<file path="src/rtl/comp_acc.sv">
// Purpose: accumulates a frame of signed complex terms {xr,yr} into one complex sum {acc_x,acc_y}.
// Latency: the result is valid one cycle after the closing term is accepted (NACC terms or in_last).
// Backpressure: in_rdy drops while a result is held; one bubble cycle after each result handoff.
module comp_acc #(
    parameter  int DWIDTH = 8,
    parameter  int NACC   = 16,
    localparam int IWIDTH = 2*DWIDTH+2,
    localparam int CWIDTH = $clog2(NACC+1),
    localparam int AWIDTH = IWIDTH+$clog2(NACC)
) (
    input  logic                  clk,
    input  logic                  sw_rst,
    input  logic                  in_val,
    output logic                  in_rdy,
    input  logic                  in_last,
    input  logic [2*IWIDTH-1:0]   in_data,
    output logic                  acc_val,
    input  logic                  acc_rdy,
    output logic [2*AWIDTH-1:0]   acc_data,
    output logic [CWIDTH-1:0]     acc_cnt
);

    typedef enum logic {ST_ACC, ST_HOLD} state_t;

    state_t                    state;
    logic signed [AWIDTH-1:0]  acc_x;
    logic signed [AWIDTH-1:0]  acc_y;
    logic        [CWIDTH-1:0]  cnt;

    logic signed [IWIDTH-1:0]  xr;
    logic signed [IWIDTH-1:0]  yr;
    logic signed [AWIDTH-1:0]  xr_ext;
    logic signed [AWIDTH-1:0]  yr_ext;
    logic                      in_ld;
    logic                      frame_end;

    // Split the input parts and sign-extend them to accumulator width; the
    // accumulator is wide enough for NACC worst-case terms, so no wrap logic.
    always_comb begin
        xr        = in_data[2*IWIDTH-1:IWIDTH];
        yr        = in_data[IWIDTH-1:0];
        xr_ext    = AWIDTH'(xr);
        yr_ext    = AWIDTH'(yr);
        in_ld     = in_val & in_rdy;
        frame_end = in_last | (cnt == CWIDTH'(NACC-1));
    end

    // Frame FSM: accumulate in ACC, present the result in HOLD until taken.
    always_ff @(posedge clk) begin
        if (sw_rst) begin
            state   <= ST_ACC;
            in_rdy  <= 1'b1;
            acc_val <= 1'b0;
            acc_x   <= '0;
            acc_y   <= '0;
            cnt     <= '0;
        end else begin
            case (state)
                ST_ACC: begin
                    if (in_ld) begin
                        acc_x <= acc_x + xr_ext;
                        acc_y <= acc_y + yr_ext;
                        cnt   <= cnt + CWIDTH'(1);
                        // in_last on the NACC-th term closes the frame once
                        if (frame_end) begin
                            state   <= ST_HOLD;
                            in_rdy  <= 1'b0;
                            acc_val <= 1'b1;
                        end
                    end
                end
                ST_HOLD: begin
                    if (acc_rdy) begin
                        state   <= ST_ACC;
                        in_rdy  <= 1'b1;
                        acc_val <= 1'b0;
                        acc_x   <= '0;
                        acc_y   <= '0;
                        cnt     <= '0;
                    end
                end
                default: begin
                    state   <= ST_ACC;
                    in_rdy  <= 1'b1;
                    acc_val <= 1'b0;
                end
            endcase
        end
    end

    // Outputs come straight from the registers; in ACC they show the partial sum.
    always_comb begin
        acc_data = {acc_x, acc_y};
        acc_cnt  = cnt;
    end

endmodule
</file>
<file path="config.mk">
export PLATFORM = ihp-sg13g2
export DESIGN_NAME = comp_acc
export DESIGN_NICKNAME = d
export VERILOG_FILES = /design/src/rtl/comp_acc.sv
export SDC_FILE = /design/constraint.sdc
export NUM_CORES = 1
export LEC_CHECK = 0
export BUFFER_PORTS_ARGS = -buffer_cell sg13g2_buf_2
export CAP_MARGIN = 30
export CORE_MARGIN = 25
export CORE_UTILIZATION = 45
export DETAILED_ROUTE_END_ITERATION = 12
export GPL_ROUTABILITY_DRIVEN = 0
export HOLD_SLACK_MARGIN = 0.02
export PLACE_DENSITY = 0.7
export SYNTH_ARGS = -nofsm -noshare
export SYNTH_HDL_FRONTEND = slang
export SYNTH_SLANG_ARGS = --single-unit
</file>
<file path="constraint.sdc">
create_clock -name clk -period 5.2 [get_ports clk]
set_input_delay 0.26 -clock clk [delete_from_list [all_inputs] [get_ports clk]]
set_output_delay 0.26 -clock clk [all_outputs]
set_load 0.005 [all_outputs]
</file>
# [After elaboration in Yosys (flattened, before gate mapping)]
# Cells that the tools add are included.
# Widths: inputs -> output; s select.
[classes] addsub=3 eq_ne=4 muxes=20 bitwise=3 reduce_logical=2
[op_table] op="$pmux 22 s2" n=2
[op_table] op="$mux 22" n=3
[op_table] op="$add 22x18->22" n=2
[op_table] op="$mux 5" n=2
[op_table] op="$pmux 5 s2" n=1
[op_table] op="$mux 1" n=9
[op_table] op="$ne 2x2->1 const B" n=3
[op_table] op="$pmux 1 s2" n=3
[op_table] op="$add 5x1->5 const B" n=1
[op_table] op="$eq 5x4->1 const B" n=1
[op_table] op="$reduce_and 3->1" n=1
[op_table] op="$reduce_and 2->1" n=1
[op_table] op="$and 1x1->1" n=1
[op_table] op="$not 1->1" n=1
[op_table] op="$or 1x1->1" n=1
[totals] reg_bits=52 in_bits=41 output_inout_bits=51 elab_cells=38

# [Depth between registers and ports, before layout]
[logic_depth] ltp_word=5 ltp_mapped=14 depth_no_buf=11

# [Worst setup path before layout]
# No wires, ideal clock.
[synth_path] path_type="input-to-reg" from="input in_data[18]" to="register acc_x[21]" setup_time_ps=118 arrival_time_ps=1791 t_required_ps=5082 setup_slack_ps=3292 path_stages=13 cell_sequence="nand2_2 -> o21ai_1 -> a21oi_1 -> a221oi_1 -> buf_4 -> o21ai_1 -> or3_2 -> nand3_1 -> a221oi_1 -> buf_4 -> nor4_2 -> a22oi_1 -> mux2_1"
[synth_via] elab_chain_cells=3
[synth_rtl] item="start: declaration" line_no="16" rtl="input logic [2*IWIDTH-1:0] in_data,"
[synth_rtl] item="$add 22x18->22" line_no="61" rtl="acc_x <= acc_x + xr_ext;"
[synth_rtl] item="$mux 22" line_no="60" rtl="if (in_ld) begin"
[synth_rtl] item="$pmux 22 s2" line_no="58" rtl="case (state)"
[synth_rtl] item="end signal: assignment" line_no="61"
[synth_rtl] item="end: declaration" line_no="26" rtl="logic signed [AWIDTH-1:0] acc_x;"
# Every way passes these cells. The select of a mux whose other input is x is not followed.
# A chain may end at the register's enable or synchronous reset.

# [Worst setup path in the final report]
[layout_path] from="register acc_x[1]" to="register acc_x[19]"
[layout_via] elab_chain_cells=3
[layout_rtl] item="$add 22x18->22" line_no="61"
[layout_rtl] item="$mux 22" line_no="60"
[layout_rtl] item="$pmux 22 s2" line_no="58"
# Every way passes these cells. The select of a mux whose other input is x is not followed.

==> results by group <==
Final layout
  – Nets: 786
  – Final instance area: 9000 um^2
  – Share of cells above drive strength 1: 14.7%
  – Final antenna diode count: 0
  – Area growth from synthesis to layout: 15.0%

Worst setup path
  – CP most frequent cell: o21ai_1
  – Critical Path, Cell by Cell: nor2_1, o21ai_1, a21oi_1, a221oi_1, o21ai_1, or3_2, nand3_1, a221oi_1, nor4_1, o21ai_1, a22oi_1
  – Slowest stage cell, crit path: a221oi_1
  – Setup crit end kind: flop
  – Slowest cell delay on critical path: 510 ps
  – Class of the most critical setup path: flop to flop
  – Worst path required time: 5320 ps
  – Crit path arrival time: approximately 2600 ps
  – Startpoint types: flop
  – Worst Path Max Fanout: 8

Global routing
  – First-pass GRT wire length: 28100 um
  – Largest net degree at the start of global routing: 9
  – Initial antenna violation count: 0
  – Vias in the first global route: roughly 4400
  – Grt ovf: 0
  – Global Route Metal2 Usage: about a fifth
  – Global routing's busiest layer: Metal2
  – Metal3 Use GR: between 10 and 15%
  – GRT Metal4 Usage: 0.0403%
  – Overall routing resource usage: under 10%

Flow run
  – Maximum capacitance violations: 0

STA
  – Worst slew pin tran: 582 ps
  – RSZ-0062 raised after global routing: false
  – Clk_skew: a little over 9 ps
  – Setup TNS: 0 ps
  – Final hold violations: 0
  – Max-fanout violation count: 0
  – Slew HR: 76.8%
  – Setup Viol. Count Final: 0
  – Pins Over Slew Limit: 0
  – Min Tclk post-route: 2480 ps
  – Period utilization: 47.6%
  – F_max: between 400 and 500 MHz

Route
  – Initial DRC count: 324
  – Initial DRT Pass Iterations: 5
  – Vias per cell: between 6 and 7
  – Final ANT Viol Nets: 0
  – Avg WL per Cell: 23.5 um
  – Residual DRC: 0
  – Vias: 4558
  – Total wire length: 17600 um

Logic synthesis
  – Yosys warnings: 1
  – Top cells by area, synth: dfrbpq_1 (33%), o21ai_1 (8.1%), nor2_1 (7.7%)
  – Cell with the most instances after synthesis: nor2_1
  – Mapped Area: slightly below 8000 um^2
  – Mapped Avg Cell Area: 12.9 um^2
  – Sequential share of the synthesized area: between 30% and 40%
  – #FFs+latches synth: 52
  – Top cell type's share of synthesized area: between 30 and 40%
  – Most area-hungry cell type in the Yosys netlist: dfrbpq_1
  – Top cells by count, synth: nor2_1 (83), o21ai_1 (70), a21oi_1 (52), dfrbpq_1 (52), nand2_1 (40)
  – Main synth FF type: dfrbpq_1
  – Mapped Cells: 607
  – Synth cell types: 35

CTS
  – Clock sink count: between 50 and 60
  – CTS root buffer: buf_4
  – Hold_buf cts: 0
  – CTS buffer count: 9
  – Worst-Skew Late Latency: approximately 240 ps
  – CTS Buffer Depth: 2
  – Setup repair bufs after CTS: 0
  – Clock transition at path regs: 50 ps
  – H-Tree Depth: 3
  – CTS tree: done
  – Post-CTS sizing: 0

Floorplan
  – DIE AREA: 33100 um^2
  – Core Area: ~17000 um^2
  – Tapcells: 0
  – Io pins: 92
  – Die X: 182 um
  – # rows: 34
  – Starting Density: 46.5%
  – Die H: 182 um

Placement
  – Placed Area: 8850 um^2
  – IO Port Bufs: between 90 and 100
  – DP Wirelength: 14200 um

Power
  – PwrDens: 125 nW/um^2
  – Worst vdd ir: 1.73 mV
  – Leakage: 521 nW

Min path
  – Hold WC Path Type: input pin to flop

Outcome
  – Status: complete, no violations
==> logic make-up (layout without fill, tap and decap cells) <==
group,after synthesis,after routing,share of synthesized area (%)
and+or+nand+nor,258,258,28.9
DFF,52,52,32.5
AOI/OAI and AO/OA,186,186,24.4
muxes,7,7,1.62
other,1,52,0.0927
buffers and inverters,72,161,6.70
xor gates and xnor gates,31,31,5.75
==> sequential cells by signal, summed over array words and instances, names as in the netlist <==
register  cells
acc_y        22
acc_val       1
acc_x        22
acc_cnt       5
state         1
in_rdy        1
==> worst max-delay path: cells and delay by family (launching register included) <==
family             cells  cell delay (ps)
and+or+nand+nor        4              630
AOI/OAI and AO/OA      7             1480
DFF                    1              240
==> path summary, 6_finish.rpt <==
| path | startpoint | endpoint | slack [ps] | depth (start not counted) |
|---|---|---|---|---|
| setup / recovery | acc_x[1] | acc_x[19] | 2720 | 11 |
| hold / removal | in_data[0] | acc_y[0] | 220 | 3 |
| setup reg to reg | acc_x[1] | acc_x[19] | 2720 | 11 |
| hold reg to reg | acc_val | acc_val | 310 | 2 |
==> area by class of cell <==
cell class | count | area (um^2)
inverter | 36 | 196
sequential | 52 | 2550
tie | 52 | 377
multi-input combinational | 482 | 4750
clock buffer | 9 | 131
clock inverter | 4 | 21.8
timing repair buffer | 112 | 978
fill | 1007 | 7840
==> layout by cell type (no fill, tap or decap), types with 9 or more instances in the layout <==
cell type / count
a21o_1: 18
a21oi_1: 52
a221oi_1: 18
a22oi_1: 25
and2_1: 23
and3_1: 10
buf_1: 21
buf_2: 91
buf_4: 9
dfrbpq_1: 52
inv_1: 40
nand2_1: 40
nand2b_1: 14
nand3_1: 23
nor2_1: 83
nor2b_1: 9
nor3_1: 12
o21ai_1: 70
or2_1: 16
tiehi: 52
xnor2_1: 18
xor2_1: 13
==> where the power goes <==
| group | internal, mW | switching [mW] | total (mW) |
|---|---|---|---|
| Combinational | 0.135 | 0.177 | 0.313 |
| Sequential | 0.611 | 0.0419 | 0.653 |
| Clock | 0.0663 | 0.0935 | 0.160 |
==> per-layer routing <==
metal   vias to the layer above  routed length [um]
Metal1                     2379                   -
Metal2                     2019                9370
Metal4                        3                 683
Metal5                        -                  13
Metal3                      157                7510
==> through the flow <==
| step | utilization [%] | power, mW | hold WS [ps] | worst slack, ps | cells |
|---|---|---|---|---|---|
| final | 53.4 | 1.13 | 224 | 2720 | 747 |
| after global routing | 53.4 | 1.20 | 188 | 2490 | 747 |
| after CTS | 53.4 | 1.13 | 205 | 2750 | 747 |
| after detailed placement | 52.5 | 0.974 | 291 | 2680 | 734 |
| after global placement | 52.5 | 0.961 | 282 | 2780 | 734 |
| after floorplan | - | 0.869 | 273 | 3290 | 658 |
No activity file was read; power rests on OpenSTA's default activity.
